$ cat config.mk
export PLATFORM = ihp-sg13g2
export DESIGN_NAME = rob_commit_unit
export DESIGN_NICKNAME = d
export VERILOG_FILES = /design/src/rtl/rob_commit_unit.sv
export SDC_FILE = /design/constraint.sdc
export NUM_CORES = 1
export LEC_CHECK = 0
export BUFFER_PORTS_ARGS = -buffer_cell sg13g2_buf_2
export CAP_MARGIN = 20
export CORE_MARGIN = 20
export CORE_UTILIZATION = 63
export DETAILED_ROUTE_END_ITERATION = 16
export PLACE_DENSITY = 0.87
export SLEW_MARGIN = 30
export SYNTH_ARGS = -nofsm -noshare
export SYNTH_HDL_FRONTEND = slang
export SYNTH_SLANG_ARGS = --single-unit
$ cat constraint.sdc
create_clock -name clk -period 8 [get_ports clk]
set_input_delay 1.6 -clock clk [delete_from_list [all_inputs] [get_ports clk]]
set_output_delay 1.6 -clock clk [all_outputs]
set_load 0.01 [all_outputs]
$ cat src/rtl/rob_commit_unit.sv
// Reorder buffer: allocates ids to decode, captures CDB results, retires in order.
// Ports: ID_* alloc, CDB_* results, RF_commit_* write-back pulse, flush_* redirect.
module rob_commit_unit #(
  parameter int ROB_SIZE  = 16,
  parameter int ROB_ID_W  = 4,
  parameter int DATA_W    = 32,
  parameter int REG_IDX_W = 5
) (
  input  logic                 clk,
  input  logic                 rst,
  input  logic                 rdy,
  input  logic                 ID_alloc_valid,
  input  logic [REG_IDX_W-1:0] ID_rd,
  input  logic                 ID_is_branch,
  output logic [ROB_ID_W-1:0]  ID_ROB_id,
  output logic                 ROB_full,
  input  logic                 CDB_valid,
  input  logic [ROB_ID_W-1:0]  CDB_ROB_id,
  input  logic [DATA_W-1:0]    CDB_value,
  input  logic                 CDB_mispredict,
  input  logic [DATA_W-1:0]    CDB_target_pc,
  output logic                 RF_commit_valid,
  output logic [REG_IDX_W-1:0] RF_commit_rd,
  output logic [DATA_W-1:0]    RF_commit_value,
  output logic [ROB_ID_W-1:0]  RF_commit_ROB_id,
  output logic                 flush_valid,
  output logic [DATA_W-1:0]    flush_pc
);

  typedef enum logic [1:0] {
    EMPTY,
    ISSUED,
    READY
  } ent_st_t;

  localparam logic [ROB_ID_W:0] SIZE_C = (ROB_ID_W+1)'(ROB_SIZE);
  localparam logic [ROB_ID_W-1:0] ONE_ID = ROB_ID_W'(1);
  localparam logic [ROB_ID_W:0] ONE_CNT = (ROB_ID_W+1)'(1);

  ent_st_t              st     [ROB_SIZE];
  logic [REG_IDX_W-1:0] rd_q   [ROB_SIZE];
  logic                 br_q   [ROB_SIZE];
  logic [DATA_W-1:0]    val_q  [ROB_SIZE];
  logic                 misp_q [ROB_SIZE];
  logic [DATA_W-1:0]    tgt_q  [ROB_SIZE];

  logic [ROB_ID_W-1:0] head;
  logic [ROB_ID_W-1:0] tail;
  logic [ROB_ID_W:0]   count;

  logic full;
  logic alloc;
  logic commit;
  logic flush;
  logic cdb_wr;

  assign full      = (count == SIZE_C);
  assign ROB_full  = full;
  assign ID_ROB_id = tail;

  // Head readiness is sampled from current state, so a CDB hit on
  // head this cycle only allows commit on the following cycle.
  assign alloc  = rdy && ID_alloc_valid && !full;
  assign commit = rdy && (st[head] == READY);
  assign flush  = commit && br_q[head] && misp_q[head];
  assign cdb_wr = rdy && CDB_valid && (st[CDB_ROB_id] == ISSUED);

  always_ff @(posedge clk or posedge rst) begin
    if (rst) begin
      for (int i = 0; i < ROB_SIZE; i++) st[i] <= EMPTY;
      head             <= '0;
      tail             <= '0;
      count            <= '0;
      RF_commit_valid  <= 1'b0;
      RF_commit_rd     <= '0;
      RF_commit_value  <= '0;
      RF_commit_ROB_id <= '0;
      flush_valid      <= 1'b0;
      flush_pc         <= '0;
    end else begin
      RF_commit_valid <= commit && (rd_q[head] != '0);
      flush_valid     <= flush;
      if (commit) begin
        RF_commit_rd     <= rd_q[head];
        RF_commit_value  <= val_q[head];
        RF_commit_ROB_id <= head;
      end
      if (flush) flush_pc <= tgt_q[head];
      if (flush) begin
        // Mispredict: drop every younger entry, including any
        // allocation or CDB result arriving this same cycle.
        for (int i = 0; i < ROB_SIZE; i++) st[i] <= EMPTY;
        head  <= '0;
        tail  <= '0;
        count <= '0;
      end else begin
        if (commit) begin
          st[head] <= EMPTY;
          head     <= head + ONE_ID;
        end
        if (alloc) begin
          st[tail] <= ISSUED;
          tail     <= tail + ONE_ID;
        end
        if (cdb_wr) st[CDB_ROB_id] <= READY;
        unique case (1'b1)
          alloc && !commit: count <= count + ONE_CNT;
          commit && !alloc: count <= count - ONE_CNT;
          default:          count <= count;
        endcase
      end
    end
  end

  // Payload carries no reset: it is only read once the entry state
  // says it was written.
  always_ff @(posedge clk) begin
    if (alloc) begin
      rd_q[tail] <= ID_rd;
      br_q[tail] <= ID_is_branch;
    end
    if (cdb_wr) begin
      val_q[CDB_ROB_id]  <= CDB_value;
      misp_q[CDB_ROB_id] <= CDB_mispredict;
      tgt_q[CDB_ROB_id]  <= CDB_target_pc;
    end
  end

endmodule
==> results.md, run 1 <==
- Synth Warn #: 1
- Hpwl dp: 132400 µm
- Worst path required time: about 8300 ps
- GRT overflow: 0
- Number of cells upsized or downsized after cts: 0
- Crit path kind: input pin to flip-flop
- Max_cap viols: 0
- RR Startpoint: head[0]
- Final WL: about 190000 µm
- Worst setup path startpoint: rdy
- Router iterations before antenna repair: 7
- Vias: roughly 32k
- DR WL/cell: 36.84 µm
- # diodes: 0
- Vias per inst: ~6.4
- Clk pwr share: 26.1%
- Synth Register Bits: about 1.3k
- # fillers: around 5.6k
- Maximum VDD drop: around 0.0018 V
- Hold Buf Count CTS: 0
- Slew headroom: 57.03%
- Metal3 WL: 80120 µm
- WL Metal2: roughly 100000 µm
- Post-route DRC violation count: 0
- Period utilization: 48.24%
- P_int: roughly 18000 µW
- Root buf cell: buf_16
- Mapped cell area: 103600 µm²
- CTS Buffer Depth: 4
- Critical Path AT: 4140 ps
- Max-fanout violation count: 1
- Combinational Power Share: between 20% and 30%
- Register Area: ~62000 µm²
- Least-Margin Pin Slew: 1078 ps
- Multi-input logic area: 37870 µm²
- Worst-skew pair later-pin latency: between 400 and 500 ps
- Period minus WS final: ~3900 ps
- CTS tree: built
- Post-route ant nets: 0
- Largest net degree at the start of global routing: 17
- Clk sinks: between 1k and 1.5k
- Sequential fraction of design power: 53.4%
- Setup TNS: 0 ps
- Port Buffers: 159
- Initial antenna violation count: 0
- Num CTS Buffers: 206
- Number of distinct library cells after synthesis: 35
- Power per cell area: ~180 nW/µm²
- Post-synth top area share: roughly 60%
- Die X: 445.5 µm
- Net Sw Frac: a little under a fifth
- Final net count: roughly 5.1k
- Clock Skew: roughly 11 ps
- Min-Delay Path Class: flip-flop to flip-flop
- Yosys top cell by area: dfrbpq_1
- Slew Limit Fails: 0
- Ys flop type: dfrbpq_1
- Hold Crit Start: RF_commit_ROB_id[0]
- Number of global-route vias before repair: between 30k and 40k
- Routability-driven placement congestion ratio: 0.4863
- Pleak: 3.519 µW
- Area of the core: 162300 µm²
- First-pass GRT wire length: 278200 µm
- Syn Inst Count: about 3.5k
- Crit-path max FO: 8
- Die Ht: 445.5 µm
- Hold Vio Cnt, Final: 0
- Drt initial violations: about 1.6k
- Global-route usage over all layers: 11.93%
- Tapcells: 0
- I/O pins: between 150 and 200
- Status: complete, but fails checks
- Critical Path End Type: flip-flop
- Failing checks: max-fanout violations
- Initial Util: 63.81%
- Mean post-synth cell area: 29.62 µm²
- Post-synthesis sequential area ratio: between 50% and 60%
- Setup Buffers After CTS: 0
- Share of layout cells above drive strength 1: approximately 7.5%
- # rows: about 110
- Routed wl Metal4: 4380 µm
- Sw Pwr: just over 4000 µW
- CP Launch Type: input pin
- Final setup vio count: 0
- Final Util: about three quarters
- Worst-path clk slew: around 20 ps
- Die footprint: just under 200000 µm²
- Area growth, synth to finish: 17.90%
- Top area cells in the synthesized netlist: dfrbpq_1 (59%), mux2_1 (21%), mux4_1 (13%)
- H-tree Lvls: 5
- Max Fclk: about 0.26 GHz
- RSZ-0062 raised after global routing: no
==> cells in the mapped netlist (2+ instances only) <==
cell and number:
buf_16 8, nand2_1 17, nor2b_1 14, buf_8 8, nand4_1 8, mux2_1 1210, a221oi_1 8, and2_1 7
or3_1 2, mux4_1 362, buf_1 239, a21o_1 2, buf_4 39, o21ai_1 12, nor3_1 6, nor4_2 2
and3_1 3, nand2b_1 16, inv_1 29, nor2_1 16, or2_1 10, a22oi_1 10, nand3_1 41, buf_2 124
xnor2_1 3, nor4_1 9, a21oi_1 24, nand3b_1 5, dfrbpq_1 1256, nor3_2 2
==> metal layers <==
metal / vias to the layer above / share of wire (%) / global-route usage [%]
Metal2: 15318 / 54 / 29.73
Metal3: 684 / 43 / 18.81
Metal1: 16313 / - / -
Metal5: - / 0.15 / 0.04798
Metal4: 24 / 2.4 / 0.1745
==> layout make-up <==
class                           instances  share of cell area, %
Inverter                               31                 0.1501
Tie cell                             1136                  6.752
Sequential cell                      1256                  50.39
Timing Repair Buffer                  621                  3.929
Clock buffer                          209                  7.764
Multi-Input combinational cell       1791                  31.02
==> layout by cell type (no fill, tap or decap), drive strengths merged <==
cell,n
a21o,2
a21oi,24
a221oi,8
a22oi,10
and2,7
and3,3
and4,1
buf,830
dfrbpq,1256
inv,31
mux2,1210
mux4,362
nand2,18
nand2b,16
nand3,41
nand3b,5
nand4,8
nor2,16
nor2b,14
nor3,8
nor4,11
o21ai,12
or2,10
or3,2
tiehi,1136
xnor2,3
==> critical path, stage by stage <==
cell and delay, ps:
buf_2 110, nand2_1 70, nor2_1 100, nand2_1 150
nor4_1 720, buf_1 310, buf_1 270, buf_1 260
buf_1 310, mux2_1 230
==> through the flow <==
stage,cells,area (µm²),hold WS [ps],worst slack (ps),power [µW]
finish,5044,122100,288.6,4141,21760
global route,5044,122100,299.4,4053,22340
CTS,5044,122100,290.8,4244,21750
detailed placement,4835,112600,284.0,3782,16070
global placement,4835,112600,278.5,3868,15930
floorplan,4632,111800,281.7,4137,15110
==> power by group through the flow <==
stage,Sequential [µW],Clock [µW],Combinational (µW)
2_1_floorplan,11400,0,3690
3_3_place_gp,11600,0,4320
3_5_place_dp,11700,0,4390
4_1_cts,11600,5680,4440
5_1_grt,11700,5900,4690
6_report,11600,5690,4450
==> path summary, 6_finish.rpt <==
kind	cells past startpoint	slack, ps	endpoint
min	2	290	RF_commit_ROB_id[0]
min in group asynchronous	2	1620	st[4]
max reg2reg	12	4270	flush_pc[13]
max in group asynchronous	7	5140	flush_pc[1]
min reg2reg	2	290	RF_commit_ROB_id[0]
max	10	4140	tgt_q[11][22]
==> kinds of logic after synthesis <==
| family | count (synthesis) | share of synthesized area [%] |
|---|---|---|
| xor gates and xnor gates | 3 | 0.04204 |
| and+or+nand+nor | 160 | 1.454 |
| DFF | 1256 | 59.41 |
| other | 1 | 0.007007 |
| muxes | 1572 | 34.51 |
| buffers and inverters | 449 | 4.017 |
| AOI/OAI and AO/OA | 56 | 0.5567 |
==> flip-flops by register name (all words and copies together), names as in the netlist, 5 cells and up <==
register and flops:
tgt_q 512, misp_q 16, rd_q 80, val_q 512, st 32, br_q 16, flush_pc 32, RF_commit_value 32
count 5, RF_commit_rd 5
Note: power is estimated with default switching activity, not from simulation.
==> run 2, diff against run 1 <==
ABC_AREA = 1   (was not set)
CORE_UTILIZATION = 55   (was 63)
PLACE_DENSITY = 0.8   (was 0.87)
clock period = 3.2 ns   (was 8 ns; I/O delays follow)
==> results.md, run 2 <==
- Critical Path AT: just under 3000 ps
- Largest net degree at the start of global routing: 17
- GR Metal2 Demand/Resource: between 30% and 40%
- Initial Util: around 55%
- Port Buffers: 159
- I/O pins: between 150 and 200
- Register Area: 61530 µm²
- Synth Warn #: 1
- Mean post-synth cell area: between 15 and 20 µm²
- Final WL: between 200000 and 250000 µm
- Post-route insts no fill: ~7.4k
- Share of layout cells above drive strength 1: between 8 and 9%
- Crit path kind: flip-flop to flip-flop
- DR WL/cell: 30.40 µm
- Metal4 Use GR: less than 1%
- RSZ-0062 raised after global routing: no
- Max-fanout violation count: 1
- Gr busiest metal: Metal2
- Die Ht: approximately 480 µm
- Hpwl dp: about 160000 µm
- Die footprint: about 230000 µm²
- Most frequent cells in the layout: dfrbpq_1 (1256), o21ai_1 (1175), tiehi (1136)
- Final net count: between 7k and 8k
- CTS tree: built
- First-pass GRT wire length: 338500 µm
- Worst-path clk slew: approximately 30 ps
- Hold Buf Count CTS: 0
- Area of the core: approximately 190000 µm²
- Min-Delay Path Class: flip-flop to flip-flop
- Placed cells: between 7k and 8k
- Post-route ant nets: 0
- Area growth, synth to finish: 14.39%
- Top area cells in the synthesized netlist: dfrbpq_1 (58%), o21ai_1 (10%), nand2_1 (7.6%)
- Initial antenna violation count: 0
- # fillers: ~9.1k
- H-tree Lvls: 5
- Ys flop type: dfrbpq_1
- Setup TNS: 0 ps
- GRT overflow: 0
- Hold Vio Cnt, Final: 0
- Mapped cell area: 105400 µm²
- Final instance area: around 120000 µm²
- Slew Limit Fails: 0
- Worst setup path startpoint: head[1]
- Clk sinks: ~1.3k
- Post-route DRC violation count: 0
- Vias per inst: between 6 and 7
- R2R setup slack: between 500 and 600 ps
- Setup Buffers After CTS: 0
- Syn Inst Count: between 5k and 6k
- Maximum VDD drop: ~0.012 V
- Slew headroom: 71.11%
- Hold Crit Start: flush_pc[21]
- Final setup vio count: 0
- Commonest non-fill, non-tap cell in the layout: dfrbpq_1
- Max Fclk: 0.3741 GHz
- Post-synth top area share: 58.41%
- RR Startpoint: head[1]
- Least-Margin Pin Slew: approximately 720 ps
- Root buf cell: buf_16
- # diodes: 0
- Hold WS: roughly 290 ps
- Metal3 Usage GRT: about a fifth
- Drt initial violations: 3483
- # rows: about 120
- Multi-input logic area: 32470 µm²
- Vias: about 47k
- Post-synthesis sequential area ratio: 58.41%
- Die X: roughly 480 µm
- Synth top cells by count: dfrbpq_1 (1256), o21ai_1 (1175), nand2_1 (1105), a22oi_1 (592), a21oi_1 (347)
- Failing checks: max-fanout violations
- Pleak: just over 5 µW
- CP Launch Type: flip-flop
- Routability-driven placement congestion ratio: ~0.51
- Number of distinct library cells after synthesis: 35
- Power per cell area: around 400 nW/µm²
- Number of global-route vias before repair: 46.12k
- Post-DP Area: approximately 110000 µm²
- Worst path required time: around 3500 ps
- Most frequent cell after synthesis: dfrbpq_1
- Global-route usage over all layers: between 10% and 20%
- Num CTS Buffers: a little over 200
- CTS Buffer Depth: 4
- Period utilization: a little over four fifths
- Worst-skew pair later-pin latency: around 420 ps
- Tapcells: 0
- Period minus WS final: ~2700 ps
- Critical Path End Type: flip-flop
- Clock Skew: ~15 ps
- Number of cells upsized or downsized after cts: 0
- Router iterations before antenna repair: 5
- Max_cap viols: 0
- Yosys top cell by area: dfrbpq_1
- Crit-path max FO: 8
- Synth Register Bits: roughly 1.3k
- Biggest regs: tgt_q: 512 flops, val_q: 512 flops, rd_q: 80 flops
- Status: complete, but fails checks
-- run 2: changes by cell type in the layout (fill, tap and decap cells not counted), moves of 22 or more --
cell	change
a21oi_1	+323
a22oi_1	+582
buf_1	+297
buf_2	+61
buf_4	+22
inv_1	+85
mux2_1	-1206
mux4_1	-362
nand2_1	+1088
nand2_2	+156
nor2_1	+69
nor4_1	+56
o21ai_1	+1163
-- run 2: final cells by class --
type | count | share of cell area, %
Clock buffer | 209 | 7.866
Inverter | 131 | 0.6503
Tie cell | 1136 | 6.840
Sequential cell | 1256 | 51.05
Timing Repair Buffer | 1009 | 6.649
Multi-Input combinational cell | 3631 | 26.94
-- run 2: per-layer routing --
metal,up-vias,wire (µm)
Metal1,22907,-
Metal2,22033,112900
Metal3,2102,96480
Metal4,36,14540
Metal5,-,160
-- run 2: where the power goes --
group	internal, µW	switching, µW
logic	2300	4770
clock network	9500	4770
registers	26100	1390
total	37900	10900
-- run 2: final timing paths --
check / depth (start not counted) / endpoint
max: 14 / st[29]
min: 2 / flush_pc[21]
max reg2reg: 14 / st[29]
min reg2reg: 2 / flush_pc[21]
max in group asynchronous: 5 / flush_pc[0]
min in group asynchronous: 3 / RF_commit_value[0]
-- run 2: cell families (layout without fill, tap and decap cells) --
kind of cell	Yosys count	in the layout	share of synthesized area, %
AO/OA/AOI/OAI	2129	2129	19.41
XOR/XNOR	1	1	0.01378
buffers and inverters	682	1349	10.78
flip-flops	1256	1256	58.41
multiplexers	4	4	0.06889
other	1	1136	0.006889
AND/OR/NAND/NOR	1497	1497	11.31
-- run 2: through the flow --
stage | utilization (%) | setup WS (ps) | power (µW)
floorplan | - | 296.7 | 31930
global placement | 58.42 | 416.1 | 34070
detailed placement | 58.42 | 395.5 | 34440
CTS | 63.41 | 522.7 | 48670
global route | 63.41 | 321.1 | 50360
finish | 63.41 | 527.0 | 48830
-- run 2: critical path: stages (launching register included) --
cell,delay (ps)
dfrbpq_1,240
buf_1,190
nand2_2,210
inv_8,70
buf_1,250
buf_1,290
a22oi_1,100
nand2_1,60
a22oi_1,70
a22oi_1,190
nand2_1,240
buf_8,170
inv_2,120
buf_1,220
a21oi_1,90
==> run 3, diff against run 2 <==
CORE_UTILIZATION = 61   (was 55)
PLACE_DENSITY = 0.84   (was 0.8)
clock period = 2.8 ns   (was 3.2 ns; I/O delays follow)
==> results.md, run 3 (same netlist as run 2, synthesis figures left out) <==
- Num CTS Buffers: ~210
- Least-Margin Pin Slew: between 400 and 500 ps
- Tapcells: 0
- Port Buffers: ~160
- Biggest regs: tgt_q: 512 flops, val_q: 512 flops, rd_q: 80 flops
- Critical Path AT: around 2800 ps
- Power per cell area: around 460 nW/µm²
- Final WS setup: 311.6 ps
- CTS tree: built
- Multi-input logic area: roughly 32000 µm²
- Routed wl Metal4: between 15000 and 20000 µm
- Max Fclk: roughly 0.4 GHz
- Dpl ws: approximately 110 ps
- Router iterations before antenna repair: 5
- Final WL: ~230000 µm
- Failing checks: max-fanout violations
- Slew Limit Fails: 0
- Global-route usage over all layers: a little over an eighth
- Vias per inst: 6.498
- Hold Buf Count CTS: 0
- Critical Path End Type: flip-flop
- Period utilization: about nine tenths
- Number of cells upsized or downsized after cts: 0
- Hold path cells: 2
- Share of layout cells above drive strength 1: around 9%
- # diodes: 0
- H-tree Lvls: 5
- Hold Vio Cnt, Final: 0
- Largest net degree at the start of global routing: 17
- Root buf cell: buf_16
- Slew headroom: approximately four fifths
- Setup TNS: 0 ps
- Max_cap viols: 0
- Status: complete, but fails checks
- Pleak: 3.994 µW
- # fillers: 7215
- DR WL/cell: slightly above 30 µm
- I/O pins: 160
- Area of the core: between 150000 and 200000 µm²
- Reg2Reg Depth: 12
- Crit path kind: flip-flop to flip-flop
- Hpwl dp: 163800 µm
- CP Launch Type: flip-flop
- Period minus WS final: between 2000 and 2500 ps
- # rows: approximately 110
- Final net count: about 7.5k
- First-pass GRT wire length: roughly 340000 µm
- Worst-skew pair later-pin latency: around 420 ps
- Die X: around 460 µm
- Metal3 WL: approximately 95000 µm
- Max-fanout violation count: 1
- Most frequent cells in the layout: dfrbpq_1 (1256), o21ai_1 (1175), tiehi (1136)
- Die Ht: between 400 and 500 µm
- RSZ-0062 raised after global routing: no
- CTS Buffer Depth: 4
- Initial antenna violation count: 0
- Commonest non-fill, non-tap cell in the layout: dfrbpq_1
- Clock Skew: about 19 ps
- Min-Delay Path Class: flip-flop to flip-flop
- Vias: slightly below 50k
- Worst-path clk slew: about 30 ps
- Post-route DRC violation count: 0
- Final setup vio count: 0
- Setup Buffers After CTS: 0
- Number of global-route vias before repair: 46.32k
- WL Metal2: roughly 110000 µm
- Clk sinks: roughly 1.3k
- Maximum VDD drop: between 0.02 and 0.025 V
- Top sig layer: Metal5
- Post-route ant nets: 0
- Area growth, synth to finish: 14.67%
- Die footprint: a little over 200000 µm²
- Worst path required time: roughly 3100 ps
- Drt initial violations: 3830
- Register Area: roughly 60000 µm²
- Routability-driven placement congestion ratio: approximately 0.51
- Initial Util: approximately three fifths
- Crit-path max FO: 8
- GRT overflow: 0
## run 3: changes by cell type in the layout (fill, tap and decap cells not counted), sizes merged
cell / before / now
buf: 1218 / 1242
## run 3: area by class of cell
class	count	share of cell area, %
clock buffers	209	7.846
inverters	131	0.6502
multi-input cells	3631	26.88
flip-flops and latches	1256	50.93
tie cells	1136	6.824
repair buffers	1033	6.876
## run 3: through the flow
step           total power (µW)  cells  util [%]  instance area (µm²)  hold slack (ps)
4_1_cts                   55710   7396     70.63               120800            253.9
3_3_place_gp              38940   7186     65.08               111300            275.8
3_5_place_dp              39440   7187     65.09               111300            280.9
2_1_floorplan             36490   6705         -               113600            266.6
5_1_grt                   57650   7396     70.63               120800            228.0
6_report                  55980   7396     70.63               120800            283.9
## run 3: worst max-delay path, stage by stage (launching register included)
cell      delay [ps]
dfrbpq_1         220
buf_1            190
nand2_2          220
inv_8             60
buf_1            260
buf_1            240
buf_1            200
buf_1            240
buf_1            250
a22oi_1          130
a21oi_1          120
nor4_1           100
o21ai_1          110
## run 3: where the power goes
part / internal, µW / switching [µW] / total (µW)
combinational: 2680 / 5570 / 8250
clock: 10900 / 5470 / 16300
sequential: 29800 / 1590 / 31400
total: 43300 / 12600 / 56000
## run 3: routing by layer
layer	vias to the layer above	GRT usage [%]
Metal4	51	0.8536
Metal1	22964	-
Metal3	2554	20.77
Metal5	-	0.009727
Metal2	22489	34.02
## run 3: worst paths after layout
check,slack [ps],end,startpoint
max in group asynchronous,1540,flush_pc[6],rst
min reg2reg,280,flush_pc[31],flush_pc[31]
max reg2reg,310,flush_pc[6],head[1]
min,280,flush_pc[31],flush_pc[31]
min in group asynchronous,530,RF_commit_value[12],rst
max,310,flush_pc[6],head[1]
